The PDK used here is IHP SG13G2 with a modified .lib file: the timing, capacitance and power values were changed, while the .lef, .gds and wire RC files are unchanged. All results below are for the modified .lib, and differ from what the original PDK gives.

### src/rtl/sreg_pkg.sv
// Shared types for the serial shift-register controller: opcodes, FSM states
// and the opcode decoder used at the command handshake.
package sreg_pkg;

    typedef enum logic [2:0] {
        CLEAR       = 3'd0,
        WRITE       = 3'd1,
        READ        = 3'd2,
        WRITE_READ  = 3'd3,
        LATCH       = 3'd4,
        WRITE_LATCH = 3'd5
    } sreg_cmd_t;

    typedef enum logic [2:0] {
        IDLE,
        SETUP,
        SCLK_LO,
        SCLK_HI,
        HOLD,
        CFG,
        RESP
    } sreg_state_t;

    typedef struct packed {
        logic is_write;   // shift data_in (otherwise zeros)
        logic is_read;    // capture readback lanes
        logic do_latch;   // pulse write_cfg
        logic legal;      // opcode is defined
    } sreg_dec_t;

    // Opcodes 6 and 7 fall through to an all-zero decode (illegal).
    function automatic sreg_dec_t sreg_decode(input sreg_cmd_t op);
        sreg_dec_t d;
        d = '0;
        case (op)
            CLEAR:       d.legal = 1'b1;
            WRITE:       begin d.legal = 1'b1; d.is_write = 1'b1; end
            READ:        begin d.legal = 1'b1; d.is_read  = 1'b1; end
            WRITE_READ:  begin d.legal = 1'b1; d.is_write = 1'b1; d.is_read = 1'b1; end
            LATCH:       begin d.legal = 1'b1; d.do_latch = 1'b1; end
            WRITE_LATCH: begin d.legal = 1'b1; d.is_write = 1'b1; d.do_latch = 1'b1; end
            default:     d = '0;
        endcase
        return d;
    endfunction

endpackage

### src/rtl/sreg_xfer_ctrl_if.sv
// Command/response channel between the command FSM (master) and the
// shift-register controller (slave).
interface sreg_xfer_ctrl_if
    import sreg_pkg::*;
#(
    parameter int SREG_W = 42
) ();
    logic              cmd_valid;
    logic              cmd_ready;
    sreg_cmd_t         cmd;
    logic [SREG_W-1:0] data_in;
    logic              abort;
    logic              rsp_valid;
    logic              rsp_ready;
    logic              rsp_err;
    logic [SREG_W-1:0] data_out;

    modport master (
        output cmd_valid, cmd, data_in, abort, rsp_ready,
        input  cmd_ready, rsp_valid, rsp_err, data_out
    );

    modport slave (
        input  cmd_valid, cmd, data_in, abort, rsp_ready,
        output cmd_ready, rsp_valid, rsp_err, data_out
    );
endinterface

### src/rtl/sreg_clk_div.sv
// Phase timer for sclk: phase_end strobes on the last clk of every
// CLK_DIV-long sclk half-period while enabled.
module sreg_clk_div #(
    parameter int CLK_DIV = 2
) (
    input  logic clk,
    input  logic rst,
    input  logic en,
    input  logic clear,
    output logic phase_end
);
    localparam int CW = (CLK_DIV > 1) ? $clog2(CLK_DIV) : 1;
    localparam logic [CW-1:0] LAST = CW'(CLK_DIV - 1);

    logic [CW-1:0] cnt_q;

    assign phase_end = en && !clear && (cnt_q == LAST);

    // Count clks within the current phase; restart on clear, idle or phase end.
    always_ff @(posedge clk or posedge rst) begin
        // NOTE: sequential state uses <= so every flop samples pre-edge values.
        if (rst) begin
            cnt_q <= '0;
        end else if (clear || !en || cnt_q == LAST) begin
            cnt_q <= '0;
        end else begin
            cnt_q <= cnt_q + 1'b1;
        end
    end
endmodule

### src/rtl/sreg_xfer_ctrl.sv
// Serial shift-register controller for one IC configuration chain: shifts
// write data MSB first, captures N_RD_LANES readback taps, pulses the
// config latch and reports completion over a valid/ready response.
module sreg_xfer_ctrl
    import sreg_pkg::*;
#(
    parameter int SREG_W     = 42,
    parameter int N_RD_LANES = 2,
    parameter int CLK_DIV    = 2,
    parameter int CFG_PULSE  = 4
) (
    input  logic                  clk,
    input  logic                  rst,
    sreg_xfer_ctrl_if.slave       bus,
    input  logic [N_RD_LANES-1:0] sreg_in,
    output logic                  shift,
    output logic                  sclk,
    output logic                  serial_out,
    output logic                  write_cfg
);
    localparam int L     = SREG_W / N_RD_LANES;
    localparam int CNT_W = $clog2(SREG_W + 1);
    localparam int CFG_W = (CFG_PULSE > 1) ? $clog2(CFG_PULSE) : 1;
    localparam logic [CNT_W-1:0] N_FULL   = CNT_W'(SREG_W);
    localparam logic [CNT_W-1:0] N_LANE   = CNT_W'(L);
    localparam logic [CFG_W-1:0] CFG_LAST = CFG_W'(CFG_PULSE - 1);

    sreg_state_t       state_q, state_d;
    sreg_dec_t         dec_in;
    logic              wr_q, rd_q, latch_q, err_q, err_d;
    logic [CNT_W-1:0]  bit_cnt_q, n_bits;
    logic [CFG_W-1:0]  cfg_cnt_q;
    logic [SREG_W-1:0] tx_q, rx_q, rx_shifted;
    logic [L-1:0]      lane;
    logic              accept, abort_hit, phase_end, bit_step, last_bit, capture;
    logic              div_en, div_clear, shifting_d;
    logic              cmd_ready_q, rsp_valid_q, shift_q, sclk_q, serial_q, wcfg_q;

    assign dec_in     = sreg_decode(bus.cmd);
    assign accept     = (state_q == IDLE) && cmd_ready_q && bus.cmd_valid;
    assign abort_hit  = bus.abort && (state_q inside {SETUP, SCLK_LO, SCLK_HI, CFG});
    // READ only walks one lane length; everything else walks the full chain.
    assign n_bits     = (rd_q && !wr_q) ? N_LANE : N_FULL;
    assign last_bit   = (bit_cnt_q == n_bits - 1'b1);
    assign bit_step   = (state_q == SCLK_HI) && phase_end && !abort_hit;
    assign capture    = (state_q == SCLK_LO) && phase_end && !abort_hit && rd_q
                        && (bit_cnt_q < N_LANE);
    assign div_en     = (state_q inside {SCLK_LO, SCLK_HI});
    assign div_clear  = (state_q == SETUP) || abort_hit;
    assign shifting_d = (state_d inside {SETUP, SCLK_LO, SCLK_HI});

    sreg_clk_div #(.CLK_DIV(CLK_DIV)) u_clk_div (
        .clk       (clk),
        .rst       (rst),
        .en        (div_en),
        .clear     (div_clear),
        .phase_end (phase_end)
    );

    // Next-state logic; abort overrides any phase end in the same cycle.
    always_comb begin
        // NOTE: defaults first so no path leaves a signal unassigned (no latch).
        state_d = state_q;
        err_d   = 1'b0;
        case (state_q)
            IDLE: begin
                if (accept) begin
                    if (!dec_in.legal) begin
                        state_d = RESP;
                        err_d   = 1'b1;
                    end else if (dec_in.do_latch && !dec_in.is_write) begin
                        state_d = CFG;
                    end else begin
                        state_d = SETUP;
                    end
                end
            end
            SETUP:   state_d = SCLK_LO;
            SCLK_LO: if (phase_end) state_d = SCLK_HI;
            SCLK_HI: if (phase_end) state_d = last_bit ? HOLD : SCLK_LO;
            HOLD:    state_d = latch_q ? CFG : RESP;
            CFG:     if (cfg_cnt_q == CFG_LAST) state_d = RESP;
            RESP:    if (bus.rsp_ready) state_d = IDLE;
            default: state_d = IDLE;
        endcase
        if (abort_hit) begin
            state_d = RESP;
            err_d   = 1'b1;
        end
    end

    // Next readback value: each lane shifts left and takes its tap in the LSB.
    always_comb begin
        rx_shifted = rx_q;
        lane       = '0;
        for (int k = 0; k < N_RD_LANES; k++) begin
            lane                 = rx_q[k*L +: L];
            lane                 = lane << 1;
            lane[0]              = sreg_in[k];
            rx_shifted[k*L +: L] = lane;
        end
    end

    // State register, counters and pin/handshake outputs registered from state_d.
    always_ff @(posedge clk or posedge rst) begin
        if (rst) begin
            state_q     <= IDLE;
            wr_q        <= 1'b0;
            rd_q        <= 1'b0;
            latch_q     <= 1'b0;
            err_q       <= 1'b0;
            bit_cnt_q   <= '0;
            cfg_cnt_q   <= '0;
            cmd_ready_q <= 1'b0;
            rsp_valid_q <= 1'b0;
            shift_q     <= 1'b0;
            sclk_q      <= 1'b0;
            wcfg_q      <= 1'b0;
        end else begin
            state_q     <= state_d;
            cmd_ready_q <= (state_d == IDLE);
            rsp_valid_q <= (state_d == RESP);
            shift_q     <= shifting_d;
            sclk_q      <= (state_d == SCLK_HI);
            wcfg_q      <= (state_d == CFG);
            if (accept) begin
                wr_q    <= dec_in.is_write;
                rd_q    <= dec_in.is_read;
                latch_q <= dec_in.do_latch;
            end
            if (state_d == RESP && state_q != RESP) err_q <= err_d;
            if (accept)        bit_cnt_q <= '0;
            else if (bit_step) bit_cnt_q <= bit_cnt_q + 1'b1;
            cfg_cnt_q <= (state_q == CFG) ? cfg_cnt_q + 1'b1 : '0;
        end
    end

    // Transmit/receive shift registers and the serial data pin.
    always_ff @(posedge clk or posedge rst) begin
        if (rst) begin
            tx_q     <= '0;
            rx_q     <= '0;
            serial_q <= 1'b0;
        end else begin
            // tx_q holds the bits still to be sent after the one on serial_out.
            if (accept)        tx_q <= dec_in.is_write ? (bus.data_in << 1) : '0;
            else if (bit_step) tx_q <= tx_q << 1;

            if (!shifting_d)   serial_q <= 1'b0;
            else if (accept)   serial_q <= dec_in.is_write && bus.data_in[SREG_W-1];
            else if (bit_step) serial_q <= tx_q[SREG_W-1];

            if (state_q == SETUP && rd_q) rx_q <= '0;
            else if (capture)             rx_q <= rx_shifted;
        end
    end

    assign bus.cmd_ready = cmd_ready_q;
    assign bus.rsp_valid = rsp_valid_q;
    assign bus.rsp_err   = err_q;
    assign bus.data_out  = rx_q;
    assign shift         = shift_q;
    assign sclk          = sclk_q;
    assign serial_out    = serial_q;
    assign write_cfg     = wcfg_q;
endmodule

### src/flat_wrapper.sv
// flat-port wrapper written by rule: the top's interface ports become plain ports
module sreg_xfer_ctrl_flat import sreg_pkg::*;
#(
    parameter int SREG_W     = 42,
    parameter int N_RD_LANES = 2,
    parameter int CLK_DIV    = 2,
    parameter int CFG_PULSE  = 4
)
  (clk, rst, sreg_in, shift, sclk, serial_out, write_cfg, bus_cmd_valid, bus_cmd, bus_data_in, bus_abort, bus_rsp_ready, bus_cmd_ready, bus_rsp_valid, bus_rsp_err, bus_data_out);
  sreg_xfer_ctrl_if #(.SREG_W(SREG_W)) bus_i ();
  input  logic clk;
  input  logic rst;
  input  logic [N_RD_LANES-1:0] sreg_in;
  output logic shift;
  output logic sclk;
  output logic serial_out;
  output logic write_cfg;
  input wire logic [$bits(bus_i.cmd_valid)-1:0] bus_cmd_valid;
  input wire logic [$bits(bus_i.cmd)-1:0] bus_cmd;
  input wire logic [$bits(bus_i.data_in)-1:0] bus_data_in;
  input wire logic [$bits(bus_i.abort)-1:0] bus_abort;
  input wire logic [$bits(bus_i.rsp_ready)-1:0] bus_rsp_ready;
  output wire logic [$bits(bus_i.cmd_ready)-1:0] bus_cmd_ready;
  output wire logic [$bits(bus_i.rsp_valid)-1:0] bus_rsp_valid;
  output wire logic [$bits(bus_i.rsp_err)-1:0] bus_rsp_err;
  output wire logic [$bits(bus_i.data_out)-1:0] bus_data_out;
  assign bus_i.cmd_valid = bus_cmd_valid;
  assign bus_i.cmd = bus_cmd;
  assign bus_i.data_in = bus_data_in;
  assign bus_i.abort = bus_abort;
  assign bus_i.rsp_ready = bus_rsp_ready;
  assign bus_cmd_ready = bus_i.cmd_ready;
  assign bus_rsp_valid = bus_i.rsp_valid;
  assign bus_rsp_err = bus_i.rsp_err;
  assign bus_data_out = bus_i.data_out;
  sreg_xfer_ctrl #(.SREG_W(SREG_W), .N_RD_LANES(N_RD_LANES), .CLK_DIV(CLK_DIV), .CFG_PULSE(CFG_PULSE)) u_core (.clk(clk), .rst(rst), .bus(bus_i), .sreg_in(sreg_in), .shift(shift), .sclk(sclk), .serial_out(serial_out), .write_cfg(write_cfg));
endmodule
### config.mk
export PLATFORM = ihp-sg13g2
export DESIGN_NAME = sreg_xfer_ctrl_flat
export DESIGN_NICKNAME = d
export VERILOG_FILES = /design/src/rtl/sreg_pkg.sv /design/src/rtl/sreg_xfer_ctrl_if.sv /design/src/rtl/sreg_clk_div.sv /design/src/rtl/sreg_xfer_ctrl.sv /design/src/flat_wrapper.sv
export SDC_FILE = /design/constraint.sdc
export NUM_CORES = 1
export LEC_CHECK = 0
export BUFFER_PORTS_ARGS = -buffer_cell sg13g2_buf_2
export CAP_MARGIN = 10
export CORE_MARGIN = 22
export CORE_UTILIZATION = 40
export DETAILED_ROUTE_END_ITERATION = 10
export LIB_FILES = /design/modified/sg13g2_stdcell_typ_1p20V_25C.lib
export PLACE_DENSITY = 0.63
export SLEW_MARGIN = 20
export SYNTH_ARGS = -nofsm -noshare
export SYNTH_HDL_FRONTEND = slang
export SYNTH_SLANG_ARGS = --single-unit
### constraint.sdc
create_clock -name clk -period 5.63 [get_ports clk]
set_input_delay 0.8445 -clock clk [delete_from_list [all_inputs] [get_ports clk]]
set_output_delay 0.8445 -clock clk [all_outputs]
set_load 0.02 [all_outputs]
### ihp-sg13g2_excerpts/config.mk
# Some lines of ihp-sg13g2/config.mk
# A value set with ?= is a default, which the design's own settings replace.
export DONT_USE_CELLS += \
sg13g2_lgcp_1 \
sg13g2_sighold \
sg13g2_slgcp_1 \
sg13g2_dfrbp_2
export CORE_MARGIN ?= 17.5
export PLACE_DENSITY ?= 0.65
export MIN_ROUTING_LAYER    ?= Metal2
export MAX_ROUTING_LAYER    ?= Metal5
### ihp-sg13g2_excerpts/tech.lef
# Some lines of ihp-sg13g2/lef/sg13g2_tech.lef
LAYER Metal2
  TYPE ROUTING ;
  DIRECTION VERTICAL ;
  PITCH 0.48 ;
  WIDTH 0.20 ;
END Metal2
LAYER Metal3
  TYPE ROUTING ;
  DIRECTION HORIZONTAL ;
  PITCH 0.42 ;
  WIDTH 0.20 ;
END Metal3
LAYER Metal4
  TYPE ROUTING ;
  DIRECTION VERTICAL ;
  PITCH 0.48 ;
  WIDTH 0.20 ;
END Metal4
LAYER Metal5
  TYPE ROUTING ;
  DIRECTION HORIZONTAL ;
  PITCH 0.42 ;
  WIDTH 0.20 ;
END Metal5
# Some lines of ihp-sg13g2/lef/sg13g2_stdcell.lef
SITE CoreSite
  CLASS CORE ;
  SIZE 0.48 BY 3.78 ;
END CoreSite
### ihp-sg13g2_excerpts/setRC.tcl
# Some lines of ihp-sg13g2/setRC.tcl
# Resistance in kohm and capacitance in pF, per um of wire. Final timing uses extracted values instead.
set_layer_rc -layer Metal2 -resistance 2.53519E-03 -capacitance 1.69121E-04
set_layer_rc -layer Metal3 -resistance 1.54329E-03 -capacitance 1.82832E-04
set_layer_rc -layer Metal4 -resistance 6.31424E-04 -capacitance 1.66454E-04
set_layer_rc -layer Metal5 -resistance 6.84051E-04 -capacitance 8.57431E-05
set_wire_rc -signal -resistance 2.07259E-03 -capacitance 1.73072E-04
set_wire_rc -clock -resistance 2.48603E-03 -capacitance 1.44812E-04
### ihp-sg13g2_excerpts/modified/cells.lib
/* Modified .lib (not the original IHP SG13G2 values) */
/* An excerpt, not the whole library; the values are the modified ones that the flow read. Cells:
   for some kinds of gate, the type with the most total area after synthesis of the first run. It
   also covers part of the worst setup path after layout of the first run. Delay tables are given
   for some arcs of that path, cut to the rows and columns near its slews and loads. Of an arc's
   conditions, only those that set its delay on the path are kept. Further tables are examples, with
   their first few index points only. Other cells, attributes and tables are omitted. */
/* /design/modified/sg13g2_stdcell_typ_1p20V_25C.lib (modified) */
library (sg13g2_stdcell_typ_1p20V_25C) {
  delay_model : table_lookup;
  capacitive_load_unit (1,pf);
  leakage_power_unit : "1pW";
  time_unit : "1ns";
  voltage_unit : "1V";
  nom_voltage : 1.2;
  power_lut_template (POWER_7x7ds1) {
    variable_1 : input_transition_time;
    variable_2 : total_output_net_capacitance;
  }
  lu_table_template (TIMING_DELAY_7x7ds1) {
    variable_1 : input_net_transition;
    variable_2 : total_output_net_capacitance;
  }
  power_lut_template (passive_POWER_7x1ds1) {
    variable_1 : input_transition_time;
  }
  cell (sg13g2_a22oi_1) {
    area : 10.8486;
    cell_leakage_power : 256.9;
    pin (Y) {
      direction : "output";
      function : "!((A1*A2)+(B1*B2))";
      max_capacitance : 0.3;
      timing () {
        related_pin : "A2";
        timing_sense : negative_unate;
        timing_type : combinational;
        when : "(A1 * B1)";
        cell_fall (TIMING_DELAY_7x7ds1) {
          index_1 ("0.174, 0.3294");
          index_2 ("0.001, 0.0234");
          values ( \
            "0.149655, 0.322149", \
            "0.19397, 0.403705" \
          );
        }
      }
      internal_power () {
        related_pin : "B2";
        rise_power (POWER_7x7ds1) {
          index_1 ("0.0186, 0.0966, 0.174");
          index_2 ("0.001, 0.0234, 0.039");
          values ( \
            "0.00225358, 0.00246638, 0.0024561", \
            "0.00202296, 0.00226946, 0.00232207", \
            "0.0020686, 0.00225255, 0.00224512" \
          );
        }
      }
    }
    pin (A1) {
      direction : "input";
      capacitance : 0.00260703;
    }
    pin (A2) {
      direction : "input";
      capacitance : 0.00260038;
    }
    pin (B1) {
      direction : "input";
      capacitance : 0.00255181;
    }
    pin (B2) {
      direction : "input";
      capacitance : 0.00253293;
    }
  }
  cell (sg13g2_and3_1) {
    area : 12.7008;
    cell_leakage_power : 261.058;
    pin (X) {
      direction : "output";
      function : "(A*B*C)";
      max_capacitance : 0.3;
    }
    pin (A) {
      direction : "input";
      capacitance : 0.00251036;
    }
    pin (B) {
      direction : "input";
      capacitance : 0.00248927;
    }
    pin (C) {
      direction : "input";
      capacitance : 0.00249726;
    }
  }
  cell (sg13g2_and4_1) {
    area : 14.5152;
    pin (X) {
      direction : "output";
      function : "(A*B*C*D)";
      max_capacitance : 0.3;
      timing () {
        related_pin : "D";
        timing_sense : positive_unate;
        timing_type : combinational;
        cell_fall (TIMING_DELAY_7x7ds1) {
          index_1 ("0.0186, 0.0966, 0.174");
          index_2 ("0.001, 0.0234, 0.039");
          values ( \
            "0.137433, 0.246191, 0.311031", \
            "0.210079, 0.319732, 0.384608", \
            "0.261387, 0.373681, 0.438478" \
          );
        }
      }
    }
    pin (A) {
      direction : "input";
      capacitance : 0.00234607;
    }
    pin (B) {
      direction : "input";
      capacitance : 0.00247083;
    }
    pin (C) {
      direction : "input";
      capacitance : 0.00246628;
    }
    pin (D) {
      direction : "input";
      capacitance : 0.00247416;
    }
  }
  cell (sg13g2_buf_1) {
    area : 7.2576;
    pin (X) {
      direction : "output";
      function : "A";
      max_capacitance : 0.3;
      timing () {
        related_pin : "A";
        timing_sense : positive_unate;
        timing_type : combinational;
        cell_fall (TIMING_DELAY_7x7ds1) {
          index_1 ("0.0966, 0.174, 0.3294");
          index_2 ("0.0234, 0.039");
          values ( \
            "0.277165, 0.345316", \
            "0.318755, 0.387118", \
            "0.379449, 0.447626" \
          );
        }
      }
    }
    pin (A) {
      direction : "input";
      capacitance : 0.00167491;
    }
  }
  cell (sg13g2_buf_16) {
    area : 45.36;
    cell_leakage_power : 2729.22;
    pin (X) {
      direction : "output";
      function : "A";
      max_capacitance : 4.8;
    }
    pin (A) {
      direction : "input";
      capacitance : 0.0126169;
    }
  }
  cell (sg13g2_dfrbpq_1) {
    area : 48.9888;
    cell_leakage_power : 1153.77;
    pin (Q) {
      direction : "output";
      function : "IQ";
      max_capacitance : 0.3;
      timing () {
        related_pin : "CLK";
        timing_sense : non_unate;
        timing_type : rising_edge;
        cell_rise (TIMING_DELAY_7x7ds1) {
          index_1 ("0.0186, 0.0966");
          index_2 ("0.0234, 0.039, 0.0648");
          values ( \
            "0.392154, 0.468823, 0.596033", \
            "0.459673, 0.536547, 0.663123" \
          );
        }
      }
    }
    pin (CLK) {
      direction : "input";
      capacitance : 0.00268659;
      internal_power () {
        rise_power (passive_POWER_7x1ds1) {
          index_1 ("0.0186, 0.0966");
          values ( \
            "0.0115991, 0.0111935" \
          );
        }
      }
    }
    pin (D) {
      direction : "input";
      capacitance : 0.00137703;
    }
    pin (RESET_B) {
      direction : "input";
      capacitance : 0.00493406;
    }
    ff (IQ,IQN) {
      clear : "RESET_B'";
      clocked_on : "CLK";
      next_state : "D";
    }
  }
  cell (sg13g2_inv_1) {
    area : 5.4432;
    cell_leakage_power : 136.717;
    pin (Y) {
      direction : "output";
      function : "!(A)";
      max_capacitance : 0.3;
      timing () {
        related_pin : "A";
        timing_sense : negative_unate;
        timing_type : combinational;
        cell_rise (TIMING_DELAY_7x7ds1) {
          index_1 ("0.0186, 0.0966, 0.174");
          index_2 ("0.001, 0.0234, 0.039");
          values ( \
            "0.0213873, 0.0882928, 0.133262", \
            "0.0414267, 0.132474, 0.179236", \
            "0.0514377, 0.167471, 0.219686" \
          );
        }
      }
    }
    pin (A) {
      direction : "input";
      capacitance : 0.00243733;
    }
  }
  cell (sg13g2_nand2_1) {
    area : 7.2576;
    cell_leakage_power : 174.678;
    pin (Y) {
      direction : "output";
      function : "!(A*B)";
      max_capacitance : 0.3;
      timing () {
        related_pin : "A";
        timing_sense : negative_unate;
        timing_type : combinational;
        cell_rise (TIMING_DELAY_7x7ds1) {
          index_1 ("0.0186, 0.0966, 0.174");
          index_2 ("0.001, 0.0234, 0.039");
          values ( \
            "0.039075, 0.1494, 0.223765", \
            "0.0751736, 0.222762, 0.299781", \
            "0.0931884, 0.28089, 0.367106" \
          );
        }
      }
      internal_power () {
        related_pin : "B";
        rise_power (POWER_7x7ds1) {
          index_1 ("0.0186, 0.0966");
          index_2 ("0.001, 0.0234");
          values ( \
            "0.00197569, 0.00212513", \
            "0.00182118, 0.00198725" \
          );
        }
      }
    }
    pin (A) {
      direction : "input";
      capacitance : 0.00279935;
    }
    pin (B) {
      direction : "input";
      capacitance : 0.00288878;
    }
  }
  cell (sg13g2_nor2_1) {
    area : 7.2576;
    cell_leakage_power : 150.921;
    pin (Y) {
      direction : "output";
      function : "!(A+B)";
      max_capacitance : 0.3;
      timing () {
        related_pin : "A";
        timing_sense : negative_unate;
        timing_type : combinational;
        cell_rise (TIMING_DELAY_7x7ds1) {
          index_1 ("0.0966, 0.174, 0.3294");
          index_2 ("0.0234, 0.039");
          values ( \
            "0.399918, 0.576477", \
            "0.453144, 0.631955", \
            "0.546769, 0.738158" \
          );
        }
      }
    }
    pin (A) {
      direction : "input";
      capacitance : 0.00243254;
    }
    pin (B) {
      direction : "input";
      capacitance : 0.00233525;
    }
  }
  cell (sg13g2_nor2_2) {
    area : 10.8864;
    pin (Y) {
      direction : "output";
      function : "!(A+B)";
      max_capacitance : 0.3;
      timing () {
        related_pin : "B";
        timing_sense : negative_unate;
        timing_type : combinational;
        cell_fall (TIMING_DELAY_7x7ds1) {
          index_1 ("0.174, 0.3294");
          index_2 ("0.001, 0.0234");
          values ( \
            "0.0952203, 0.221213", \
            "0.118733, 0.294694" \
          );
        }
      }
    }
    pin (A) {
      direction : "input";
      capacitance : 0.00464266;
    }
    pin (B) {
      direction : "input";
      capacitance : 0.00448346;
    }
  }
  cell (sg13g2_o21ai_1) {
    area : 9.072;
    cell_leakage_power : 192.493;
    pin (Y) {
      direction : "output";
      function : "!((A1+A2)*B1)";
      max_capacitance : 0.3;
      timing () {
        related_pin : "A1";
        timing_sense : negative_unate;
        timing_type : combinational;
        cell_rise (TIMING_DELAY_7x7ds1) {
          index_1 ("0.0186, 0.0966");
          index_2 ("0.001, 0.0234, 0.039");
          values ( \
            "0.082215, 0.275061, 0.40711", \
            "0.117278, 0.314919, 0.447317" \
          );
        }
      }
    }
    pin (A1) {
      direction : "input";
      capacitance : 0.00313554;
    }
    pin (A2) {
      direction : "input";
      capacitance : 0.00310676;
    }
    pin (B1) {
      direction : "input";
      capacitance : 0.00298496;
    }
  }
  cell (sg13g2_or2_1) {
    area : 9.072;
    cell_leakage_power : 137.874;
    pin (X) {
      direction : "output";
      function : "(A+B)";
      max_capacitance : 0.3;
      timing () {
        related_pin : "A";
        timing_sense : positive_unate;
        timing_type : combinational;
        cell_rise (TIMING_DELAY_7x7ds1) {
          index_1 ("0.0186, 0.0966, 0.174");
          index_2 ("0.001, 0.0234");
          values ( \
            "0.0800407, 0.173724", \
            "0.132813, 0.22724", \
            "0.166846, 0.262507" \
          );
        }
      }
    }
    pin (A) {
      direction : "input";
      capacitance : 0.00249344;
    }
    pin (B) {
      direction : "input";
      capacitance : 0.00232009;
    }
  }
  cell (sg13g2_xnor2_1) {
    area : 14.5152;
    cell_leakage_power : 239.563;
    pin (Y) {
      direction : "output";
      function : "!(A^B)";
      max_capacitance : 0.3;
      timing () {
        related_pin : "A";
        timing_sense : non_unate;
        timing_type : combinational;
        cell_rise (TIMING_DELAY_7x7ds1) {
          index_1 ("0.0186, 0.0966");
          index_2 ("0.001, 0.0234, 0.039");
          values ( \
            "0.0756106, 0.259117, 0.384122", \
            "0.113894, 0.30383, 0.429342" \
          );
        }
      }
    }
    pin (A) {
      direction : "input";
      capacitance : 0.00567801;
    }
    pin (B) {
      direction : "input";
      capacitance : 0.00513919;
    }
  }
}
(results with the modified .lib)
# [Use of the excerpt's cells after synthesis of the first run]
[synth_cells_by_type] cell_type="dfrbpq_1" n=105 total_area_um2=5143.8
[synth_cells_by_type] cell_type="nand2_1" n=128 total_area_um2=929.0
[synth_cells_by_type] cell_type="a22oi_1" n=44 total_area_um2=477.3
[synth_cells_by_type] cell_type="o21ai_1" n=51 total_area_um2=462.7
[synth_cells_by_type] cell_type="inv_1" n=51 total_area_um2=277.6
[synth_cells_by_type] cell_type="buf_16" n=5 total_area_um2=226.8
[synth_cells_by_type] cell_type="buf_1" n=16 total_area_um2=116.1
[synth_cells_by_type] cell_type="nor2_1" n=14 total_area_um2=101.6
[synth_cells_by_type] cell_type="xnor2_1" n=6 total_area_um2=87.1
[synth_cells_by_type] cell_type="and3_1" n=5 total_area_um2=63.5
[synth_cells_by_type] cell_type="and4_1" n=2 total_area_um2=29.0
[synth_cells_by_type] cell_type="or2_1" n=3 total_area_um2=27.2
[synth_cells_by_type] cell_type="nor2_2" n=1 total_area_um2=10.9
[synth_cells_by_type] cell_type="other types (20)" n=110 total_area_um2=1157.6
[synth_cells_by_type] cell_type="all cells" n=541 total_area_um2=9110.3

# [Slew, load and delay along the final worst setup path of the first run]
# Loads are pin plus wire capacitance. Wire resistance can move a delay away from a plain table lookup.
[layout_path_start] kind="register -> register" launch_clock_arrival_ns=0.5625
[layout_arcs] cell_type="dfrbpq_1" pins="CLK -> Q" edge_in_out="rise -> rise" input_wire_delay_ns=0.0000 input_slew_ns=0.0657 load_pF=0.0349 cell_delay_ns=0.4890 out_arrival_ns=1.0514
[layout_arcs] cell_type="nor2_2" pins="B -> Y" edge_in_out="rise -> fall" input_wire_delay_ns=0.0006 input_slew_ns=0.2595 load_pF=0.0182 cell_delay_ns=0.2258 out_arrival_ns=1.2779
[layout_arcs] cell_type="and4_1" pins="D -> X" edge_in_out="fall -> fall" input_wire_delay_ns=0.0002 input_slew_ns=0.1653 load_pF=0.0213 cell_delay_ns=0.3570 out_arrival_ns=1.6350
[layout_arcs] cell_type="buf_1" pins="A -> X" edge_in_out="fall -> fall" input_wire_delay_ns=0.0002 input_slew_ns=0.1444 load_pF=0.0265 cell_delay_ns=0.3162 out_arrival_ns=1.9514
[layout_arcs] cell_type="nor2_1" pins="A -> Y" edge_in_out="fall -> rise" input_wire_delay_ns=0.0005 input_slew_ns=0.1736 load_pF=0.0281 cell_delay_ns=0.5063 out_arrival_ns=2.4581
[layout_arcs] cell_type="buf_1" pins="A -> X" edge_in_out="rise -> rise" input_wire_delay_ns=0.0005 input_slew_ns=0.4900 load_pF=0.0302 cell_delay_ns=0.4786 out_arrival_ns=2.9373
[layout_arcs] cell_type="buf_1" pins="A -> X" edge_in_out="rise -> rise" input_wire_delay_ns=0.0004 input_slew_ns=0.2569 load_pF=0.0165 cell_delay_ns=0.3249 out_arrival_ns=3.2626
[layout_arcs] cell_type="buf_1" pins="A -> X" edge_in_out="rise -> rise" input_wire_delay_ns=0.0003 input_slew_ns=0.1539 load_pF=0.0330 cell_delay_ns=0.3740 out_arrival_ns=3.6368
[layout_arcs] cell_type="a22oi_1" pins="A2 -> Y" edge_in_out="rise -> fall" input_wire_delay_ns=0.0003 input_slew_ns=0.2738 load_pF=0.0044 cell_delay_ns=0.2084 out_arrival_ns=3.8455
[layout_capture] arrival_ns=3.8455 required_ns=5.9441 path_slack_ns=2.0986

(results with the modified .lib)
==> results of run 1 <==
## cell type report
type	instances	area, um^2	area share
timing repair buffer	162	1360	0.127
sequential	105	5140	0.480
multi-input combinational	342	3080	0.288
inverter	51	278	0.0259
clock buffer	24	851	0.0794
## registers in the layout, summed over array words and instances (netlist names)
register	cells
u_core.rd_q	1
u_core.write_cfg	1
u_core.bus.rsp_valid	1
u_core.latch_q	1
u_core.shift	1
u_core.bit_cnt_q	6
u_core.state_q	3
u_core.tx_q	41
u_core.bus.data_out	42
u_core.sclk	1
u_core.wr_q	1
u_core.bus.rsp_err	1
u_core.cfg_cnt_q	2
u_core.serial_out	1
u_core.bus.cmd_ready	1
u_core.u_clk_div.cnt_q	1
## metrics by stage
stage	power (uW)	util	area (um^2)
floorplan	1620	-	9110
global placement	1680	0.444	9860
detailed placement	1700	0.444	9860
CTS	2210	0.482	10700
global route	2280	0.482	10700
finish	2190	0.482	10700
## report_power, final
part | switching (uW) | internal (uW)
clock | 192 | 325
combinational | 145 | 109
sequential | 74.6 | 1340
## cells by family (layout without fill, tap and decap cells)
kind of cell    count (synthesis)  count (layout)  share of synthesized area
simple gates                  194             194                      0.174
compound gates                141             141                      0.153
flops                         105             105                      0.565
buf+inv                        94             237                     0.0972
xor+xnor                        7               7                     0.0112
## how the worst min path moves through the flow
| stage | slack, ns | end | startpoint |
|---|---|---|---|
| 6_report | 0.51 | u_core.tx_q[41] | u_core.tx_q[41] |
| 5_1_grt | 0.54 | u_core.tx_q[30] | u_core.tx_q[30] |
| 4_1_cts | 0.51 | u_core.tx_q[41] | u_core.tx_q[41] |
| 3_5_place_dp | 0.48 | u_core.tx_q[41] | u_core.tx_q[41] |
| 3_3_place_gp | 0.47 | u_core.tx_q[41] | u_core.tx_q[41] |
| 2_1_floorplan | 0.43 | u_core.u_clk_div.cnt_q | u_core.u_clk_div.cnt_q |
## worst reg2reg max path, delay by kind of cell (launching register included)
kind                   cells  stage delay, ns
buffers and inverters      4            1.50
and+or+nand+nor            3            1.10
DFF                        1            0.49
AOI/OAI and AO/OA          1            0.21
## cell usage in the layout (no fill, tap or decap), types with 3 or more instances in the layout
master	synthesis	final
sg13g2_nand2_1	128	128
sg13g2_dfrbpq_1	105	105
sg13g2_buf_2	15	100
sg13g2_buf_1	16	62
sg13g2_inv_1	51	51
sg13g2_o21ai_1	51	51
sg13g2_a22oi_1	44	44
sg13g2_a21oi_1	39	39
sg13g2_buf_16	5	16
sg13g2_nor2_1	14	14
sg13g2_nand2b_1	10	10
sg13g2_nor2b_1	8	8
sg13g2_buf_4	4	7
sg13g2_nand2_2	6	6
sg13g2_xnor2_1	6	6
sg13g2_and3_1	5	5
sg13g2_nand3b_1	4	4
sg13g2_and2_1	4	4
sg13g2_or2_1	3	3
sg13g2_a221oi_1	3	3
## metal layers
metal	vias to the layer above	track usage	part of all wire
Metal1	2139	-	-
Metal2	1842	0.148	0.52
Metal3	41	0.104	0.47
Metal4	0	0	0.0075
Metal5	-	0	0
==> results by stage, run 1 <==
Status:
- The flow ran to the end, but the final reports show violations.
- The checks that failed: max-fanout violations.

Timing:
- For the finished layout, the period the worst path requires is roughly 3.5 ns.
- The final worst-path setup slack is between 2 and 2.5 ns.
- The worst slew margin relative to its limit is 0.792.
- The worst clock skew on the final layout is a little over 0.005 ns.
- The maximum frequency from static timing analysis is ~280 MHz.
- Setup repair after global routing left no endpoint under its margin.
- The final hold violation count is 0.
- The tightest hold path in the finished design has a slack of ~0.51 ns.
- For the pin with the worst max-slew slack, the measured transition is between 0.5 and 0.6 ns.
- The final number of setup-violating endpoints is 0.
- The final total negative setup slack is 0 ns.
- The final max-slew violation count is 0.
- Dividing the final minimum period by the clock period gives 0.627.
- The max-fanout violation count was 1.

Synth:
- The post-synth net total is a little under 600.
- For this run, the number of Yosys warnings is 1.
- The top-area cell type share of the netlist area is 0.565.
- For this run, the leading register cell type out of synthesis is sg13g2_dfrbpq_1.
- The count of distinct cell types in the synthesized netlist is 33.
- sg13g2_dfrbpq_1 takes more of the synthesized area than any other cell.
- The total of flip-flops plus latches after synthesis is between 100 and 150.
- The most repeated cell in the gate-level netlist after synthesis is sg13g2_nand2_1.
- The mapped netlist covers around 0.0091 mm^2.
- Of the synthesized area, sequential elements account for 0.565.
- After synthesis, the most frequently instantiated cells are sg13g2_nand2_1, sg13g2_dfrbpq_1, sg13g2_inv_1, sg13g2_o21ai_1, sg13g2_a22oi_1.
- In the post-synthesis netlist, the biggest area contributors are sg13g2_dfrbpq_1, sg13g2_nand2_1, sg13g2_a22oi_1.
- The mean post-synth cell area is 16.8 um^2.
- The synthesized netlist cell count is between 500 and 600.

Critical path:
- The required time at the endpoint of the critical path is about 6 ns.
- On the critical path, the stage with the largest delay is an instance of sg13g2_nor2_1.
- For this run, the slowest stage of the critical path takes between 0.5 and 0.6 ns.
- The cell depth of the worst flop-to-flop path is 8.
- The critical-path maximum fanout is 8.
- Together, buffers and inverters on the worst path number 4.
- The worst setup path is captured at a register.
- Grouping stages by cell kind, the critical path spends the most delay in buffers and inverters.
- The worst reg-to-reg setup slack is around 2.1 ns.
- The most repeated library cell on the critical path is sg13g2_buf_1.
- The kind of start point of the critical path is a register.
- The signal arrival time at the worst endpoint is 3.85 ns.
- Counting buffers and inverters, the worst setup path is 8 cells deep.
- Tracing the worst setup path back leads to its startpoint at u_core.state_q[2].
- In this run the critical register-to-register path is captured at u_core.tx_q[21].
- The critical path ends at u_core.tx_q[21].
- The type of the worst setup path is reg -> reg.
- The reg-to-reg startpoint is u_core.state_q[2].
- The signal on the critical path passes through nor2_2 > and4_1 > buf_1 > nor2_1 > buf_1 > buf_1 > buf_1 > a22oi_1.

Route:
- The average via count per standard cell is 5.88.
- For this block, wires on Metal2 add up to 9.03 mm.
- The DRC violation total after the first TritonRoute iteration is approximately 250.
- In the routed design, unresolved DRC markers number 0.
- Wire segments on Metal4 add up to 130 um in the final route.
- The first detailed-routing pass took 4 iterations.
- The routed length per placed instance is around 25 um.
- Summing over every cut layer, the via total after detailed routing is ~4000.
- The routed wire length is about 17 mm.
- Wire segments on Metal3 add up to around 8.3 mm in the final route.
- In this run the remaining antenna-violating nets after routing total 0.

Layout:
- The ratio of cells with drive above 1 in the final layout is 0.199.
- The fill cell instance count of the final layout is 1318.
- The number of nets in the layout is about 730.
- The count of non-filler cells in the finished layout is 684.
- The area growth from synthesis to final layout is 17.6%.
- The number of antenna diodes in the final layout is 0.

CTS:
- In this run the number of H-tree levels came out at 4.
- For the worst-skew pair, the clock arrives at the later sink with an insertion delay of 0.56 ns.
- Clock tree synthesis found a total of around 110 sinks.
- The number of hold buffers added after cts is 0.
- The TritonCTS clock tree is built.
- Clock tree synthesis selected as its root buffer the cell sg13g2_buf_8.
- The number of clock buffers inserted by TritonCTS is 17.
- The clock-pin slew reported for the worst setup and hold paths after clock tree synthesis is around 0.070 ns.
- Post-CTS timing repair inserted 0 buffers for setup.
- In this run the deepest clock path goes through 2 buffers.
- The post-cts repair resize count is 0.

Place:
- In this run the tool buffered the top-level ports with 100 buffer cells.
- The HPWL reported at the end of detailed placement is approximately 14 mm.
- The cell count after placement is 660.
- The worst slack at placement is around 1.8 ns.
- The congestion estimate from routability-driven global placement came to approximately 0.55.

Floorplanning:
- The overall die area is 0.0380 mm^2.
- The area of the core is about 0.022 mm^2.
- Pin placement for this block handled between 100 and 150 I/O pins.
- The floorplan die width is 195 um.
- The initial utilization of the core area, before any placement, comes to 0.410.
- The number of core rows is 39.
- For this floorplan the total number of well-tap instances is 0.
- The chip height is 195 um.

Power and ir drop:
- The static leakage power is between 1.5 and 2 uW.
- The worst-case IR drop observed on VDD is about 0.0018 V.
- Power spread over the standard cell area amounts to about 200 mW/mm^2.

Worst hold path:
- The path class of the lowest-slack min-delay path is reg -> reg.
- The cell depth of the worst min-delay path is 2.

Global routing:
- Across every metal layer, demand over resource in global routing totals 0.0617.
- The global-route wire length before repair is 27.6 mm.
- The sum of overflow across all layers after global routing is 0.
- The largest net degree at the start of global routing is 17.
- The number of global-route vias before repair is ~4300.
- The initial antenna violation count came to 0.

Flow run:
- Max-cap violations in this run came to 0.
No activity file was read; power rests on OpenSTA's default activity.
==> run 2, diff against run 1 <==
--- a/config.mk
+++ b/config.mk
@@ -5,13 +5,14 @@
 export SDC_FILE = /design/constraint.sdc
 export NUM_CORES = 1
 export LEC_CHECK = 0
+export ABC_AREA = 1
 export BUFFER_PORTS_ARGS = -buffer_cell sg13g2_buf_2
 export CAP_MARGIN = 10
 export CORE_MARGIN = 22
 export CORE_UTILIZATION = 40
 export DETAILED_ROUTE_END_ITERATION = 10
 export LIB_FILES = /design/modified/sg13g2_stdcell_typ_1p20V_25C.lib
-export PLACE_DENSITY = 0.63
+export PLACE_DENSITY = 0.62
 export SLEW_MARGIN = 20
 export SYNTH_ARGS = -nofsm -noshare
 export SYNTH_HDL_FRONTEND = slang
==> constraint.sdc (replaced) <==
create_clock -name clk -period 3.7 [get_ports clk]
set_input_delay 0.555 -clock clk [delete_from_list [all_inputs] [get_ports clk]]
set_output_delay 0.555 -clock clk [all_outputs]
set_load 0.02 [all_outputs]
(results with the modified .lib)
==> results by stage, run 2 <==
Status:
- The run finished, with violations left.
- The checks that failed: max-fanout violations.

Worst hold path:
- The path class of the tightest hold or removal check is in -> reg.

Critical path:
- STA classifies the critical path endpoint as a register.
- Traced cell by cell, the critical path runs through nand2_2 > nor3_2 > nand2_2 > buf_1 > buf_1 > buf_1 > o21ai_1 > a22oi_1.
- The cell family contributing the most delay on the critical path is buffers and inverters.
- The type of the worst setup path is reg -> reg.
- The number of buffers and inverters on the critical path is 3.
- The critical-path maximum fanout is 8.
- The required time at the endpoint of the critical path is 4.02 ns.
- The worst reg-to-reg setup slack is 0.69 ns.
- The kind of start point of the critical path is a register.
- The slowest stage cell on the critical path is sg13g2_dfrbpq_1.
- The signal arrival time at the worst endpoint is 3.34 ns.
- The most repeated library cell on the critical path is sg13g2_buf_1.
- The peak per-stage delay on the critical path is 0.45 ns.

Timing:
- The smallest hold slack is roughly 0.28 ns.
- Once routing completed, OpenROAD measured the worst setup slack at between 0.6 and 0.7 ns.
- The final total negative setup slack is 0 ns.
- The final hold violation count came to 0.
- Of the available clock period, the critical path in the final layout requires 0.814.
- The final number of setup-violating endpoints is 0.
- The max-fanout violation count is 1.
- Across the routed clock network, the largest skew measured is 0.00340 ns.
- The final max-slew violation count is 0.
- The routed design could run at a clock period as short as 3.01 ns.
- Headroom to the max-slew limit came out at 0.745.
- At the pin with the least slew margin, the transition time is approximately 0.64 ns.
- The maximum frequency from static timing analysis is 332 MHz.
- Setup repair after global routing left no endpoint under its margin.

Route:
- The routed wire length is around 17 mm.
- The total via count in the routed design is about 4200.
- After detailed routing, the average wire length per cell comes to 24.2 um.
- The number of DRC violations after detailed routing is 0.
- In the detailed route, the total length drawn on Metal4 is 265 um.
- The detail route stage leaves a number of antenna-violating nets equal to 0.
- The average via count per standard cell is between 5 and 6.
- The Metal3 routed wirelength is 8.44 mm.
- The first routing iteration left approximately 230 violations.
- After detailed routing, the wire length on Metal2 is between 8 and 9 mm.
- The total iterations of the first detailed-routing run is 4.

CTS:
- The clock-pin slew reported for the worst setup and hold paths after clock tree synthesis is around 0.07 ns.
- The worst-skew pair later-pin latency is roughly 0.57 ns.
- The number of clock buffers inserted by TritonCTS is 17.
- The number of H-tree levels is 4.
- The total number of clock tree sinks is between 100 and 150.
- Post-CTS repair changed the size of 0 cells.
- The number of hold buffers added after cts is 0.
- The cell at the root of the clock tree is sg13g2_buf_8.
- TritonCTS built the clock tree.
- The buffer count from post-CTS setup fixing is 0.
- In this run the deepest clock path goes through 2 buffers.

Floorplanning:
- The initialized floorplan defines 40 standard-cell rows.
- The area of the core is ~0.023 mm^2.
- The die covers approximately 0.038 mm^2.
- The chip height is roughly 200 um.
- For this configuration, the core starts out at a cell density of 0.404.
- The die is just under 200 um wide.
- The inserted tap cell count is 0.
- In this run the count of I/O pins placed on the die edge is about 100.

Synth:
- The sequential share of the synthesized area is 0.556.
- For this run, the number of Yosys warnings is 1.
- After synthesis the netlist holds a flip-flop and latch count of 105.
- The top-area cell type share of the netlist area is 0.556.
- By area the synthesized netlist is led by sg13g2_dfrbpq_1, sg13g2_o21ai_1, sg13g2_nand2_1.
- The share of cell area taken by muxes after synthesis is 0.
- The post-synth net total is between 600 and 700.
- The post-synthesis instance area is 0.00926 mm^2.
- Of the total synthesized cell area, the portion taken by XOR and XNOR cells is 0.
- The netlist uses 25 different library cells.
- The cell type with the highest aggregate area in the netlist is sg13g2_dfrbpq_1.
- The dominant register cell in the synthesized netlist is sg13g2_dfrbpq_1.
- The simple-gate share of the synthesized area is 0.177.
- The average instance in the mapped netlist occupies 16.5 um^2.
- By area, the combinational part of the netlist is dominated by simple AND/OR/NAND/NOR gates.
- Synthesis produced a netlist whose cell count is roughly 560.
- The synthesized-area fraction occupied by ao, oa, aoi and oai cells is 0.159.
- After synthesis, the most frequently instantiated cells are sg13g2_dfrbpq_1, sg13g2_o21ai_1, sg13g2_nand2_1.

Power and ir drop:
- The switching component of the power is around 730 uW.
- The static leakage power is 1.75 uW.
- The internal power of the cells totals around 2700 uW.
- Across the VDD grid, the largest voltage drop is 0.00254 V.
- Of the total power, combinational logic draws 0.146.
- The power per cell area is ~320 mW/mm^2.
- Of the total power, the share spent switching nets is 0.210.
- The total power after layout is between 3000 and 4000 uW.
- The share of total power in sequential cells is 0.627.
- The share of total power dissipated in the clock network is 0.227.

Place:
- Summing all placed instances gives a cell area of between 0.01 and 0.015 mm^2.
- The HPWL reported at the end of detailed placement is between 10 and 15 mm.
- The final estimated routing congestion in global placement is approximately 0.55.
- The worst slack at placement is around 0.56 ns.
- The number of buffer cells added on primary ports is 100.

Global routing:
- For this run, the total global-route usage over all layers was measured as 0.0621.
- The initial antenna violation count came to 0.
- The largest net degree at the start of global routing is 17.
- The total overflow left after global routing is 0.
- The global-route wire length before repair is roughly 28 mm.
- The number of global-route vias before repair is 4389.

Layout:
- The antenna diode count is 0.
- The number of nets in the layout is a little under 800.
- The number of flip-flops in the largest register is 42.
- The area growth from synthesis to final layout is 18.5%.
- Leaving out fill and tap cells, the most frequent cells in the layout are sg13g2_o21ai_1, sg13g2_dfrbpq_1, sg13g2_buf_2.
- Summing all non-filler instances in the final layout gives an area of 0.0110 mm^2.
- Of the cells placed in the final design, the portion with a size suffix greater than 1 is 0.253.

Flow run:
- Across the run, the number of max-cap violations was 0.
run 2: final timing paths:
kind                                        startpoint                     end  depth (start not counted)
worst max-delay path                 u_core.state_q[1]         u_core.tx_q[34]                          8
worst min-delay path                    bus_data_in[0]          u_core.tx_q[1]                          3
worst max register to register       u_core.state_q[1]         u_core.tx_q[34]                          8
worst min register to register  u_core.u_clk_div.cnt_q  u_core.u_clk_div.cnt_q                          1
max in group asynchronous                          rst      u_core.bus.rsp_err                          4
min in group asynchronous                          rst         u_core.tx_q[30]                          3
run 2: kinds of logic after synthesis:
family	Yosys count
AOI/OAI and AO/OA	154
buffers and inverters	113
DFF	105
and+or+nand+nor	190
run 2: power by group through the flow:
stage / Combinational [uW] / Clock [uW] / Sequential (uW)
final: 508 / 790 / 2180
after global routing: 587 / 849 / 2210
after CTS: 512 / 811 / 2180
after detailed placement: 511 / 0 / 2210
after global placement: 496 / 0 / 2210
after floorplan: 350 / 0 / 2220
run 2: worst reg2reg max path, stage delays in order (launching register included):
cell,delay [ns]
sg13g2_dfrbpq_1,0.45
sg13g2_nand2_2,0.19
sg13g2_nor3_2,0.34
sg13g2_nand2_2,0.31
sg13g2_buf_1,0.39
sg13g2_buf_1,0.37
sg13g2_buf_1,0.38
sg13g2_o21ai_1,0.18
sg13g2_a22oi_1,0.14
run 2: layout make-up:
type                       count  area, um^2
fill                        1357       12000
sequential                   105        5140
clock buffer                  24         851
timing repair buffer         169        1410
multi-input combinational    344        3110
inverter                      80         455
run 2: routing by layer:
layer | vias to the layer above | GRT usage | part of all wire
Metal5 | - | 0 | 0.00017
Metal4 | 2 | 0 | 0.015
Metal3 | 63 | 0.107 | 0.48
Metal2 | 1893 | 0.146 | 0.50
Metal1 | 2227 | - | -
run 2: metrics by stage:
step / instances / utilization
after floorplan: 562 / -
after global placement: 698 / 0.441
after detailed placement: 698 / 0.441
after CTS: 722 / 0.478
after global routing: 722 / 0.478
final: 722 / 0.478
==> run 3, diff against run 2 <==
--- a/config.mk
+++ b/config.mk
@@ -12,7 +12,7 @@
 export CORE_UTILIZATION = 40
 export DETAILED_ROUTE_END_ITERATION = 10
 export LIB_FILES = /design/modified/sg13g2_stdcell_typ_1p20V_25C.lib
-export PLACE_DENSITY = 0.62
+export PLACE_DENSITY = 0.65
 export SLEW_MARGIN = 20
 export SYNTH_ARGS = -nofsm -noshare
 export SYNTH_HDL_FRONTEND = slang
==> constraint.sdc (replaced) <==
create_clock -name clk -period 2.47 [get_ports clk]
set_input_delay 0.3705 -clock clk [delete_from_list [all_inputs] [get_ports clk]]
set_output_delay 0.3705 -clock clk [all_outputs]
set_load 0.02 [all_outputs]
(results with the modified .lib)
==> results by stage, run 3 (synthesis gave the netlist of run 2 again) <==
CTS:
- After clock tree synthesis, the clock-pin slew on the worst setup and hold paths is 0.06 ns.
- The tree built by TritonCTS fans out to approximately 110 sinks.
- The H-tree generated during clock tree synthesis spans 4 levels.
- The TritonCTS clock tree is built.
- The number of hold buffers added after cts is 0.
- The number of clock buffers inserted by TritonCTS is 17.
- The cell at the root of the clock tree is sg13g2_buf_8.
- The number of buffers on the longest clock path is 2.
- The worst-skew pair later-pin latency is ~0.56 ns.

Floorplanning:
- The inserted tap cell count is 0.
- The die covers a little under 0.04 mm^2.
- Measured along the x axis, the die boundary spans 196 um.
- In this run the vertical extent of the chip is slightly below 200 um.
- For this design the top-level I/O count stands at a little over 100.
- The starting density of the core is 0.404.
- The area of the core is roughly 0.023 mm^2.
- The number of core rows is 40.

Timing:
- The final max-slew violation count is 0.
- The final hold violation count is 0.
- The final number of setup-violating endpoints is 0.
- Setup repair after global routing could not meet its margin everywhere.
- Final hold analysis gives a worst-case slack of 0.122 ns.
- For the finished layout, the period the worst path requires is 2.34 ns.
- At the pin with the least slew margin, the transition time is 0.425 ns.
- The worst clock skew on the final layout is around 0.0094 ns.
- Of the available clock period, the critical path in the final layout requires 0.946.
- Adding up every negative setup slack in the final design gives 0 ns.
- In this run the tightest slew margin relative to its limit is 0.830.
- The max-fanout violation count came to 1.
- Setup slack on the critical path of the routed design comes to between 0.1 and 0.15 ns.
- The maximum frequency from static timing analysis is approximately 430 MHz.

Route:
- The average via count per standard cell is 5.70.
- The number of DRC violations after detailed routing is 0.
- The DRC violation total after the first TritonRoute iteration is 200.
- The routed length per placed instance is around 25 um.
- The post-detailed-route count of antenna-violating nets is 0.
- The routed layout has between 4000 and 5000 vias.
- The pre-antenna-repair detailed-routing pass consisted of 4 iterations.
- For this block, the routed nets add up to about 19 mm of wire.

Global routing:
- Entering global routing, the biggest net connects 17 pins.
- In the global route stage, Metal2 resource usage came out at 0.163.
- The global-route total usage across every layer is 0.0653.
- The total overflow left after global routing is 0.
- The global-route wire length before repair is ~30 mm.
- The fraction of Metal4 tracks used by global routing is 0.
- The initial antenna violation count is 0.
- The number of global-route vias before repair was approximately 4500.
- In the global route stage, Metal3 resource usage came out at 0.105.
- After global routing, the most crowded layer is Metal2.

Layout:
- The area growth from synthesis to final layout is 23.5%.
- The leading cell type in the layout, fill and taps excluded is sg13g2_buf_2.
- The register with the most flip-flops in the layout has 42 of them.
- In the layout the commonest cells are sg13g2_buf_2, sg13g2_o21ai_1, sg13g2_dfrbpq_1.
- The finished cells cover between 0.01 and 0.015 mm^2.
- For this run, the post-layout net count is a little over 800.
- The ratio of cells with drive above 1 in the final layout is 0.303.
- The number of antenna diodes in the final layout is 0.

Critical path:
- STA classifies the critical path startpoint as a register.
- The worst setup path is captured at a register.
- Along the worst path, the maximum fanout reaches 7.
- At the worst endpoint, the required time is 2.81 ns.
- Data arrives at the worst endpoint at 2.68 ns.
- The critical path in this run is classified as reg -> reg.

Status:
- The checks that failed: max-fanout violations.
- The run finished, with violations left.

Place:
- The HPWL reported at the end of detailed placement is around 14 mm.
- The worst slack at placement is -0.127 ns.
- The final estimated routing congestion in global placement is 0.558.
- The instance area after placement is about 0.010 mm^2.
- Input and output buffers added on the ports amount to 100.

Power and ir drop:
- For this design the static power due to leakage is roughly 1.7 uW.
- The power per cell area is roughly 460 mW/mm^2.
- The worst-case IR drop observed on VDD is between 0.01 and 0.015 V.
- The total power after layout is 5270 uW.

Worst hold path:
- The path class of the lowest-slack min-delay path is in -> reg.

Flow run:
- The max-cap check violation count is 0.
==> run 3: changes by cell type in the layout (fill, tap and decap cells not counted), sizes merged <==
cell / change
buf: +40
==> run 3: worst paths after layout <==
kind,from,endpoint,slack [ns],cells after the start
worst min-delay path,sreg_in[0],u_core.bus.data_out[0],0.12,3
worst max register to register,u_core.state_q[2],u_core.bus.data_out[34],0.13,12
max in group asynchronous,rst,u_core.bus.data_out[31],1.17,4
worst min register to register,u_core.bus.data_out[20],u_core.bus.data_out[20],0.50,2
min in group asynchronous,rst,u_core.u_clk_div.cnt_q,0.62,3
worst max-delay path,u_core.state_q[2],u_core.bus.data_out[34],0.13,12
==> run 3: area by class of cell <==
cell class	instances	area, um^2
Timing Repair Buffer	209	1860
Inverter	80	457
Multi-Input combinational cell	344	3110
Sequential cell	105	5150
Clock buffer	24	851
Fill cell	1355	11500
==> run 3: worst max-delay path, cell delays in order (launching register included) <==
cell	delay (ns)
sg13g2_dfrbpq_2	0.36
sg13g2_inv_1	0.10
sg13g2_nand2_2	0.13
sg13g2_nor3_2	0.27
sg13g2_nand2_1	0.21
sg13g2_nor2_2	0.21
sg13g2_inv_2	0.06
sg13g2_nand2_2	0.09
sg13g2_inv_4	0.07
sg13g2_buf_2	0.21
sg13g2_buf_1	0.20
sg13g2_nand2_1	0.11
sg13g2_o21ai_1	0.09
==> run 3: repair_timing <==
item | CTS | global route
endpoints found under the hold margin | 0 | 0
resized for setup | 5 | 27
pin swaps | 2 | 5
endpoints found under the setup margin | 12 | 81
setup buffers | 7 | 4
==> run 3: metal layers <==
layer	vias up	wire [um]
Metal1	2308	-
Metal3	77	8530
Metal4	0	405
Metal5	-	0
Metal2	1962	9750
==> run 3: power breakdown <==
group | internal, uW | switching, uW
clock | 741 | 446
combinational | 304 | 519
sequential | 3090 | 169
total | 4140 | 1130
==> run 3: stage by stage <==
step                       util  instances
after global placement    0.453        728
after detailed placement  0.453        728
after floorplan               -        562
after global routing      0.498        762
final                     0.498        762
after CTS                 0.493        759
